### src/rtl/mask_compaction_sched.sv
// mask_compaction_sched: compacts a 128-lane mask into ascending set-lane indices, OUT_LANES per beat.
// Optional macro MASK_COMPACT_PSUM_PIPE_EN registers the prefix sums and adds a CALC2 stage.

module LFPrefixSum128 (
   input  logic [127:0]      i_mask,
   output logic [127:0][7:0] o_psum
);
   logic [127:0][7:0] w_lvl;
   logic [127:0][7:0] w_nxt;

   // Minimum-depth (Sklansky-form) Ladner-Fischer tree, 7 levels of inclusive prefix sums
   always_comb begin
      w_lvl = '0;
      w_nxt = '0;
      for (int i = 0; i < 128; i++) begin
         w_lvl[7'(i)] = 8'(i_mask[7'(i)]);
      end
      for (int l = 0; l < 7; l++) begin
         w_nxt = w_lvl;
         for (int i = 0; i < 128; i++) begin
            if (((i >> l) & 1) == 1) begin
               w_nxt[7'(i)] = w_lvl[7'(i)] + w_lvl[7'(((i >> (l + 1)) << (l + 1)) + (1 << l) - 1)];
            end
         end
         w_lvl = w_nxt;
      end
   end

   assign o_psum = w_lvl;
endmodule

module mask_compaction_sched #(
   parameter int unsigned OUT_LANES = 8
) (
   input  logic                         clk,
   input  logic                         reset,
   input  logic                         in_valid,
   output logic                         in_ready,
   input  logic [127:0]                 in_mask,
   output logic                         out_valid,
   input  logic                         out_ready,
   output logic [OUT_LANES*7-1:0]       out_idx,
   output logic [OUT_LANES-1:0]         out_lane_valid,
   output logic                         out_last,
   output logic [7:0]                   out_total
);
   localparam int unsigned LANES = 128;
   localparam int unsigned IDX_W = 7;
   localparam int unsigned TOT_W = 8;
   localparam int unsigned BEATS = LANES / OUT_LANES;
   localparam int unsigned B_W   = (BEATS > 1) ? $clog2(BEATS) : 1;

   localparam logic [1:0] S_IDLE  = 2'd0;
   localparam logic [1:0] S_CALC  = 2'd1;
`ifdef MASK_COMPACT_PSUM_PIPE_EN
   localparam logic [1:0] S_CALC2 = 2'd2;
`endif
   localparam logic [1:0] S_EMIT  = 2'd3;

   logic [1:0]                 r_state;
   logic [LANES-1:0]           r_mask_q;
   logic [TOT_W-1:0]           r_total_q;
   logic [B_W-1:0]             r_b;
   logic                       r_out_valid;
   logic [OUT_LANES*IDX_W-1:0] r_out_idx;
   logic [OUT_LANES-1:0]       r_out_lane_valid;
   logic                       r_out_last;
   logic [TOT_W-1:0]           r_out_total;

   logic [1:0]                 w_state_nxt;
   logic [LANES-1:0]           w_mask_nxt;
   logic [TOT_W-1:0]           w_total_nxt;
   logic [B_W-1:0]             w_b_nxt;
   logic                       w_out_valid_nxt;
   logic [OUT_LANES*IDX_W-1:0] w_out_idx_nxt;
   logic [OUT_LANES-1:0]       w_out_lane_valid_nxt;
   logic                       w_out_last_nxt;
   logic [TOT_W-1:0]           w_out_total_nxt;

   logic [LANES-1:0][TOT_W-1:0] w_psum;
   logic [LANES-1:0][TOT_W-1:0] w_psum_src;

   logic [B_W-1:0]             w_beat_b;
   logic [TOT_W-1:0]           w_beat_tot;
   logic [TOT_W-1:0]           w_base;
   logic [TOT_W-1:0]           w_slot;
   logic [OUT_LANES*IDX_W-1:0] w_beat_idx;
   logic [OUT_LANES-1:0]       w_beat_vld;
   logic                       w_beat_last;

   LFPrefixSum128 u_psum (
      .i_mask (r_mask_q),
      .o_psum (w_psum)
   );

`ifdef MASK_COMPACT_PSUM_PIPE_EN
   logic [LANES-1:0][TOT_W-1:0] r_psum_q;

   // Pipeline cut between the adder tree and the index search
   always_ff @(posedge clk) begin
      if (reset) begin
         r_psum_q <= '0;
      end else if (r_state == S_CALC) begin
         r_psum_q <= w_psum;
      end
   end

   assign w_psum_src = r_psum_q;
`else
   assign w_psum_src = w_psum;
`endif

   assign in_ready       = (r_state == S_IDLE) && !reset;
   assign out_valid      = r_out_valid;
   assign out_idx        = r_out_idx;
   assign out_lane_valid = r_out_lane_valid;
   assign out_last       = r_out_last;
   assign out_total      = r_out_total;

   // Contents of the beat to be loaded next: beat 0 from a CALC stage, else r_b+1
   always_comb begin
      w_beat_b    = (r_state == S_EMIT) ? B_W'(r_b + 1'b1) : '0;
      w_beat_tot  = (r_state == S_EMIT) ? r_total_q : w_psum_src[LANES-1];
      w_base      = TOT_W'(w_beat_b) * TOT_W'(OUT_LANES);
      w_beat_last = (9'(w_base) + 9'(OUT_LANES)) >= 9'(w_beat_tot);
      w_slot      = '0;
      w_beat_idx  = '0;
      w_beat_vld  = '0;
      for (int j = 0; j < OUT_LANES; j++) begin
         w_slot        = w_base + TOT_W'(j);
         w_beat_vld[j] = w_slot < w_beat_tot;
         for (int i = 0; i < LANES; i++) begin
            if (r_mask_q[7'(i)] && (w_psum_src[7'(i)] == TOT_W'(w_slot + 8'd1))) begin
               w_beat_idx[j*IDX_W +: IDX_W] = w_beat_idx[j*IDX_W +: IDX_W] | IDX_W'(i);
            end
         end
      end
   end

   always_comb begin
      w_state_nxt          = r_state;
      w_mask_nxt           = r_mask_q;
      w_total_nxt          = r_total_q;
      w_b_nxt              = r_b;
      w_out_valid_nxt      = r_out_valid;
      w_out_idx_nxt        = r_out_idx;
      w_out_lane_valid_nxt = r_out_lane_valid;
      w_out_last_nxt       = r_out_last;
      w_out_total_nxt      = r_out_total;
      case (r_state)
         S_IDLE: begin
            if (in_valid && in_ready) begin
               w_mask_nxt  = in_mask;
               w_b_nxt     = '0;
               w_state_nxt = S_CALC;
            end
         end
`ifdef MASK_COMPACT_PSUM_PIPE_EN
         S_CALC: begin
            w_state_nxt = S_CALC2;
         end
         S_CALC2: begin
`else
         S_CALC: begin
`endif
            w_total_nxt          = w_psum_src[LANES-1];
            w_out_total_nxt      = w_psum_src[LANES-1];
            w_out_valid_nxt      = 1'b1;
            w_out_idx_nxt        = w_beat_idx;
            w_out_lane_valid_nxt = w_beat_vld;
            w_out_last_nxt       = w_beat_last;
            w_state_nxt          = S_EMIT;
         end
         S_EMIT: begin
            if (r_out_valid && out_ready) begin
               if (r_out_last) begin
                  w_out_valid_nxt = 1'b0;
                  w_state_nxt     = S_IDLE;
               end else begin
                  w_b_nxt              = B_W'(r_b + 1'b1);
                  w_out_idx_nxt        = w_beat_idx;
                  w_out_lane_valid_nxt = w_beat_vld;
                  w_out_last_nxt       = w_beat_last;
               end
            end
         end
         default: begin
            w_state_nxt = S_IDLE;
         end
      endcase
   end

   always_ff @(posedge clk) begin
      if (reset) begin
         r_state          <= S_IDLE;
         r_mask_q         <= '0;
         r_total_q        <= '0;
         r_b              <= '0;
         r_out_valid      <= 1'b0;
         r_out_idx        <= '0;
         r_out_lane_valid <= '0;
         r_out_last       <= 1'b0;
         r_out_total      <= '0;
      end else begin
         r_state          <= w_state_nxt;
         r_mask_q         <= w_mask_nxt;
         r_total_q        <= w_total_nxt;
         r_b              <= w_b_nxt;
         r_out_valid      <= w_out_valid_nxt;
         r_out_idx        <= w_out_idx_nxt;
         r_out_lane_valid <= w_out_lane_valid_nxt;
         r_out_last       <= w_out_last_nxt;
         r_out_total      <= w_out_total_nxt;
      end
   end
endmodule

### config.mk
export PLATFORM = ihp-sg13g2
export DESIGN_NAME = mask_compaction_sched
export DESIGN_NICKNAME = d
export VERILOG_FILES = /design/src/rtl/mask_compaction_sched.sv
export SDC_FILE = /design/constraint.sdc
export NUM_CORES = 2
export LEC_CHECK = 0
export BUFFER_PORTS_ARGS = -buffer_cell sg13g2_buf_4
export CORE_UTILIZATION = 50
export DETAILED_ROUTE_END_ITERATION = 7
export PLACE_DENSITY = 0.73
export SLEW_MARGIN = 20
export SYNTH_ARGS = -nofsm -noshare
export SYNTH_HDL_FRONTEND = slang
export SYNTH_SLANG_ARGS = --single-unit
### constraint.sdc
create_clock -name clk -period 11.72 [get_ports clk]
set_clock_uncertainty 0.2 [all_clocks]
set_input_delay 1.172 -clock clk [delete_from_list [all_inputs] [get_ports clk]]
set_output_delay 1.172 -clock clk [all_outputs]
set_load 0.01 [all_outputs]
After elaboration in Yosys (flattened, before gate mapping)

Cells that the tools add are included.

Add/subtract/negate cells: 208
Equal/unequal tests: 510
Muxes and demuxes: 525
Reductions and logical operators: 517
$lt $le $gt $ge: 9

Operators with widths:

| kind                                                        | count |
|---|---|
| == test 8 bit                                               | 504 |
| 2-to-1 mux 6 bit                                            | 256 |
| adder 8 bit                                                 | 129 |
| 2-to-1 mux 5 bit                                            | 128 |
| logical AND 1 bit                                           | 507 |
| 2-to-1 mux 4 bit                                            | 68 |
| adder 1 x 8 -> 8 bit                                        | 15 |
| 2-to-1 mux 56 bit                                           | 2 |
| one-hot mux 56 bit (2 select lines)                         | 1 |
| 2-to-1 mux 3 bit                                            | 32 |
| adder 1 x 1 -> 2 bit                                        | 32 |
| adder 8 x 1 -> 8 bit (second input constant)                | 7 |
| less-than comparator 8 x 1 -> 1 bit (second input constant) | 7 |
| adder 1 x 2 -> 3 bit                                        | 16 |
| 2-to-1 mux 2 bit                                            | 19 |
| adder 7 x 3 -> 8 bit (second input constant)                | 4 |
| adder 7 x 2 -> 8 bit (second input constant)                | 2 |
| 2-to-1 mux 8 bit                                            | 2 |
| one-hot mux 8 bit (2 select lines)                          | 1 |
| 2-to-1 mux 1 bit                                            | 12 |
| AND reduction 3 bit                                         | 3 |
| adder 7 x 1 -> 8 bit (second input constant)                | 1 |
| adder 7 x 4 -> 8 bit (second input constant)                | 1 |
| >= comparator 8 x 1 -> 1 bit (second input constant)        | 1 |
| 14 further kinds                                            | 19 |

Logic and storage cells: 1776
Register bits: 136
Input bits: 132
Output and inout bits: 75

Logic depth before layout (Yosys ltp)

Depth after elaboration: 72
Mapped depth: 36

Cells and area by module

Synthesis repeated with hierarchy kept, for this count alone.

Cell total of the unflattened synthesis: 7077
Area, all modules: 77250.0 um2

Modules (own cells, without submodules):

| module                | area each (um2) | times used | cells an instance |
|---|---|---|---|
| mask_compaction_sched | 49526.6         | 1          | 4109 |
| LFPrefixSum128        | 27723.5         | 1          | 2968 |

Worst setup path after synthesis

No wires, ideal clock.

Path type: register to register
From: register r_mask_q[2]
To: register r_out_idx[5] (netlist: out_idx[5])
Required time: 11.385 ns
Data arrival time: 4.038 ns
Stages on the path, launching flop included: 35
Slack: 7.347 ns
Buffers on the path: 13
Path through: dfrbpq_1 buf_8 xor2_1 xor2_1 buf_8 a21o_1 buf_4 a221oi_1 or4_1 buf_8 mux2_1 buf_8 nor3_1 buf_4 o21ai_1 buf_2 xnor2_1 xnor2_1 buf_4 xnor2_1 buf_4 o21ai_1 buf_2 and2_1 a221oi_1 o21ai_1 buf_2 nand3_1 buf_2 a221oi_1 buf_4 a221oi_1 nand4_1 nor4_2 a221oi_1

Word-level cells in the longest chain between the ends: 43
Elaborated cells on any way between the ends: 136
Classes of those cells: 37 x add/sub; 32 x eq/ne; 35 x mux; 32 x reduce/logical

RTL lines:

| what                                    | line | source |
|---|---|---|
| start: declaration                      | 61   | `logic [LANES-1:0] r_mask_q;` |
| start signal: assignment                | 206  | `r_mask_q <= w_mask_nxt;` |
| adder 1 x 1 -> 2 bit (*)                | 22   | `w_nxt[7'(i)] = w_lvl[7'(i)] + w_lvl[7'(((i >> (l + 1)) << (l + 1)) + (1 << l) - 1)];` |
| adder 8 bit (*) (4 in a row)            | 22   |  |
| adder 1 x 8 -> 8 bit                    | 22   |  |
| == test 8 bit                           | 133  | `if (r_mask_q[7'(i)] && (w_psum_src[7'(i)] == TOT_W'(w_slot + 8'd1))) begin` |
| logical AND 1 bit                       | 133  |  |
| 2-to-1 mux 6 bit (31 in a row)          | 133  |  |
| 2-to-1 mux 6 bit (*)                    | 133  |  |
| 2-to-1 mux 56 bit                       | 176  | `if (r_out_last) begin` |
| 2-to-1 mux 56 bit                       | 175  | `if (r_out_valid && out_ready) begin` |
| one-hot mux 56 bit (2 select lines) (*) | 150  | `case (r_state)` |
| end signal: assignment                  | 210  | `r_out_idx <= w_out_idx_nxt;` |
| end: declaration                        | 65   | `logic [OUT_LANES*IDX_W-1:0] r_out_idx;` |

Every way passes the cells marked *; elsewhere a longest branch is shown, timed or not. The select of a mux whose other input is x is not followed.
A chain may end at the register's enable or synchronous reset.

Final worst setup path

From: register r_mask_q[2]
To: register r_out_idx[25] (netlist: out_idx[25])

Word-level cells in the longest chain between the ends: 58
Elaborated cells on any way between the ends: 151
Classes of those cells: 36 x add/sub; 32 x eq/ne; 51 x mux; 32 x reduce/logical

RTL lines:

| what                                    | line |
|---|---|
| adder 1 x 1 -> 2 bit (*)                | 22 |
| adder 8 bit (*) (3 in a row)            | 22 |
| adder 1 x 8 -> 8 bit                    | 22 |
| == test 8 bit                           | 133 |
| logical AND 1 bit                       | 133 |
| 2-to-1 mux 5 bit (16 in a row)          | 133 |
| 2-to-1 mux 6 bit (31 in a row)          | 133 |
| 2-to-1 mux 6 bit (*)                    | 133 |
| 2-to-1 mux 56 bit                       | 176 |
| 2-to-1 mux 56 bit                       | 175 |
| one-hot mux 56 bit (2 select lines) (*) | 150 |

Marked as above.

==> flow_summary.toml <==
[outcome]
outcome = "finished with violations"
failed_checks = "max-fanout violations"

[job]
max-cap-violations = 0

[floorplan]
core_area_mm2 = 0.127
rows = 94
tapCellCount = 0
fp.dieW_um = 393
initial_utilization = 0.505
die_h_um = 393
num_io_pins = 207
fp.dieArea_mm2 = 0.155

[detailed_routing]
wl_metal3_mm = 96.2
dr_wl_metal4_mm = 40.4
drt_wl_total_mm = 226
dr.pass1.iters = 7
drtAntennaViolNets = 0
vias = 47254
drc = 0
via_per_inst = 8.01
wl_per_cell_um = 38.3
drt_iter0_markers = 6849
wl_metal2_mm = 79.2

[clocking]
cts-resized-gates = 0
cts_sinks = 120
cts_root_buffer = "buf_16"
cts_buffers = 49
clk_latency_ns = 0.32
clockBufferDepth = 3
cts_tree = "done"
cts_setup_buffers = 0
cts_max_level = 5
cts_hold_repair.buffers = 0
clkTransAtPathRegs_ns = 0.02

[global_route]
gr-usage-all-layers = 0.183
grt.overflow.total = 0
grt_max_degree = 17
first_global_vias = 41709
antenna_found_initial = 0
grt_first_pass_wirelength_mm = 320

[setup_path]
r2r_end = "out_idx[25]"
endpoint = "out_idx[25]"
max_stage_delay_ns = 0.62
arrival_ns = 8.24
path_common_cell = "buf_1"
required_ns = 11.70
critPathMaxFanout = 8
rrSetupSlack_ns = 3.46
reg2reg_from = "r_mask_q[2]"
ff2ff_path_depth = 27
critical_path_class = "register to register"
crit_start = "r_mask_q[2]"
start_kind = "register"
cp_slowest_cell = "a221oi_1"
crit_path_end_kind = "register"

[logic_synthesis]
ys.flop_type = "dfrbpq_1"
ys_seq_elements = 120
yosysTopAreaCellShare = 0.0917
syn_inst = 6062
avgSynthCellArea_um2 = 10.6
netlist_top_cells_count = "nand2_1, buf_1, nor2_1, o21ai_1, xnor2_1"
syn-cell-area_mm2 = 0.0641
yosys_warnings = 1
synth_area_leaders = "dfrbpq_1, xnor2_1, o21ai_1, nand2_1, buf_1"
synth.most_common_cell = "nand2_1"
seq_area_frac_synth = 0.0917
synth_cell_type_count = 37
yosysTopAreaCell = "dfrbpq_1"

[sta]
hold_viol = 0
max_freq_ghz = 0.121
finalSetupViolations = 0
period_needed_ns = 8.26
drv_slew = 0
drv_fanout = 1
tns_ns = 0
rsz0062_at_grt = "false"
slew_headroom = 0.549
worstMarginPinSlew_ns = 1.13
period_share = 0.705

[place]
gp_congestion = 0.860
io_buffers = 118
dp_hpwl_mm = 191

[min_path]
hold_depth = 2
min_path_type = "register to register"

[layout]
syn_to_final_growth_pct = 0.226
antenna_cells = 0
finish.net_count = 6025
drive_above_1_share = 0.0332
## metrics by stage
stage	hold WS, ns	util	instance area, um2	setup slack (ns)	cells
4_1_cts	0.106	0.506	64300	3.98	5899
6_report	0.104	0.506	64300	3.46	5899
3_3_place_gp	0.0924	0.488	62000	4.28	5842
5_1_grt	0.121	0.506	64300	3.24	5899
3_5_place_dp	0.0989	0.488	62000	4.06	5842
2_1_floorplan	0.0939	-	65200	7.35	6204
## how the worst min path moves through the flow
stage,from,to,slack [ns]
global placement,r_mask_q[58],r_mask_q[58],0.09
floorplan,r_b[3],r_b[3],0.09
detailed placement,r_mask_q[58],r_mask_q[58],0.1
CTS,r_mask_q[58],r_mask_q[58],0.11
finish,r_mask_q[58],r_mask_q[58],0.10
global route,out_idx[21],out_idx[21],0.12
## per-layer routing
layer   track usage  part of all wire  vias up
Metal4       0.0583              0.18      823
Metal5       0.0163             0.045        -
Metal1            -                 -    20707
Metal2        0.375              0.35    21140
Metal3        0.292              0.43     4584
## placed cells by master (no fill, tap or decap), drive strengths merged
cell type and instances:
nand4 209, a22oi 152, tielo 24, or2 88, inv 184, a21oi 391, mux2 93, buf 577
tiehi 120, nand3 323, nor3 319, nor4 176, nand3b 51, o21ai 515, or3 33, dfrbpq 120
nand2 634, nor2b 65, a221oi 193, and2 175, nand2b 135, xnor2 393, mux4 1, a21o 152
or4 39, nor2 535, xor2 74, and4 77, and3 51
## cell type report
| class | instances | area [um2] |
|---|---|---|
| clock buffer | 49 | 2220 |
| clock inverter | 8 | 43.5 |
| fill | 7906 | 62800 |
| inverter | 176 | 958 |
| multi-input combinational | 4874 | 49400 |
| sequential | 120 | 5880 |
| tie | 144 | 1050 |
| timing repair buffer | 528 | 4690 |
## flip-flops by register name (all words and copies together), names as in the netlist
| signal | flops |
|---|---|
| out_idx | 48 |
| out_last | 1 |
| out_valid | 1 |
| r_b | 4 |
| r_mask_q | 64 |
| r_state | 2 |
## worst max-delay path: cells and delay by family (launching register included)
family	cells	cell delay [ns]
DFF	1	0.22
and+or+nand+nor	7	2.12
xor gates and xnor gates	2	0.97
buffers and inverters	6	1.26
AOI/OAI and AO/OA	12	3.34
## logic make-up after synthesis
family	count (synthesis)	share of synthesized area
and+or+nand+nor	2910	0.410
AOI/OAI and AO/OA	1403	0.228
buffers and inverters	1066	0.137
xor gates and xnor gates	467	0.106
DFF	120	0.0917
muxes	94	0.0269
other	2	0.000226
Power is left out: the tool's default activity adds up to more than one toggle a clock period on the data nets, which glitch-free logic cannot reach.
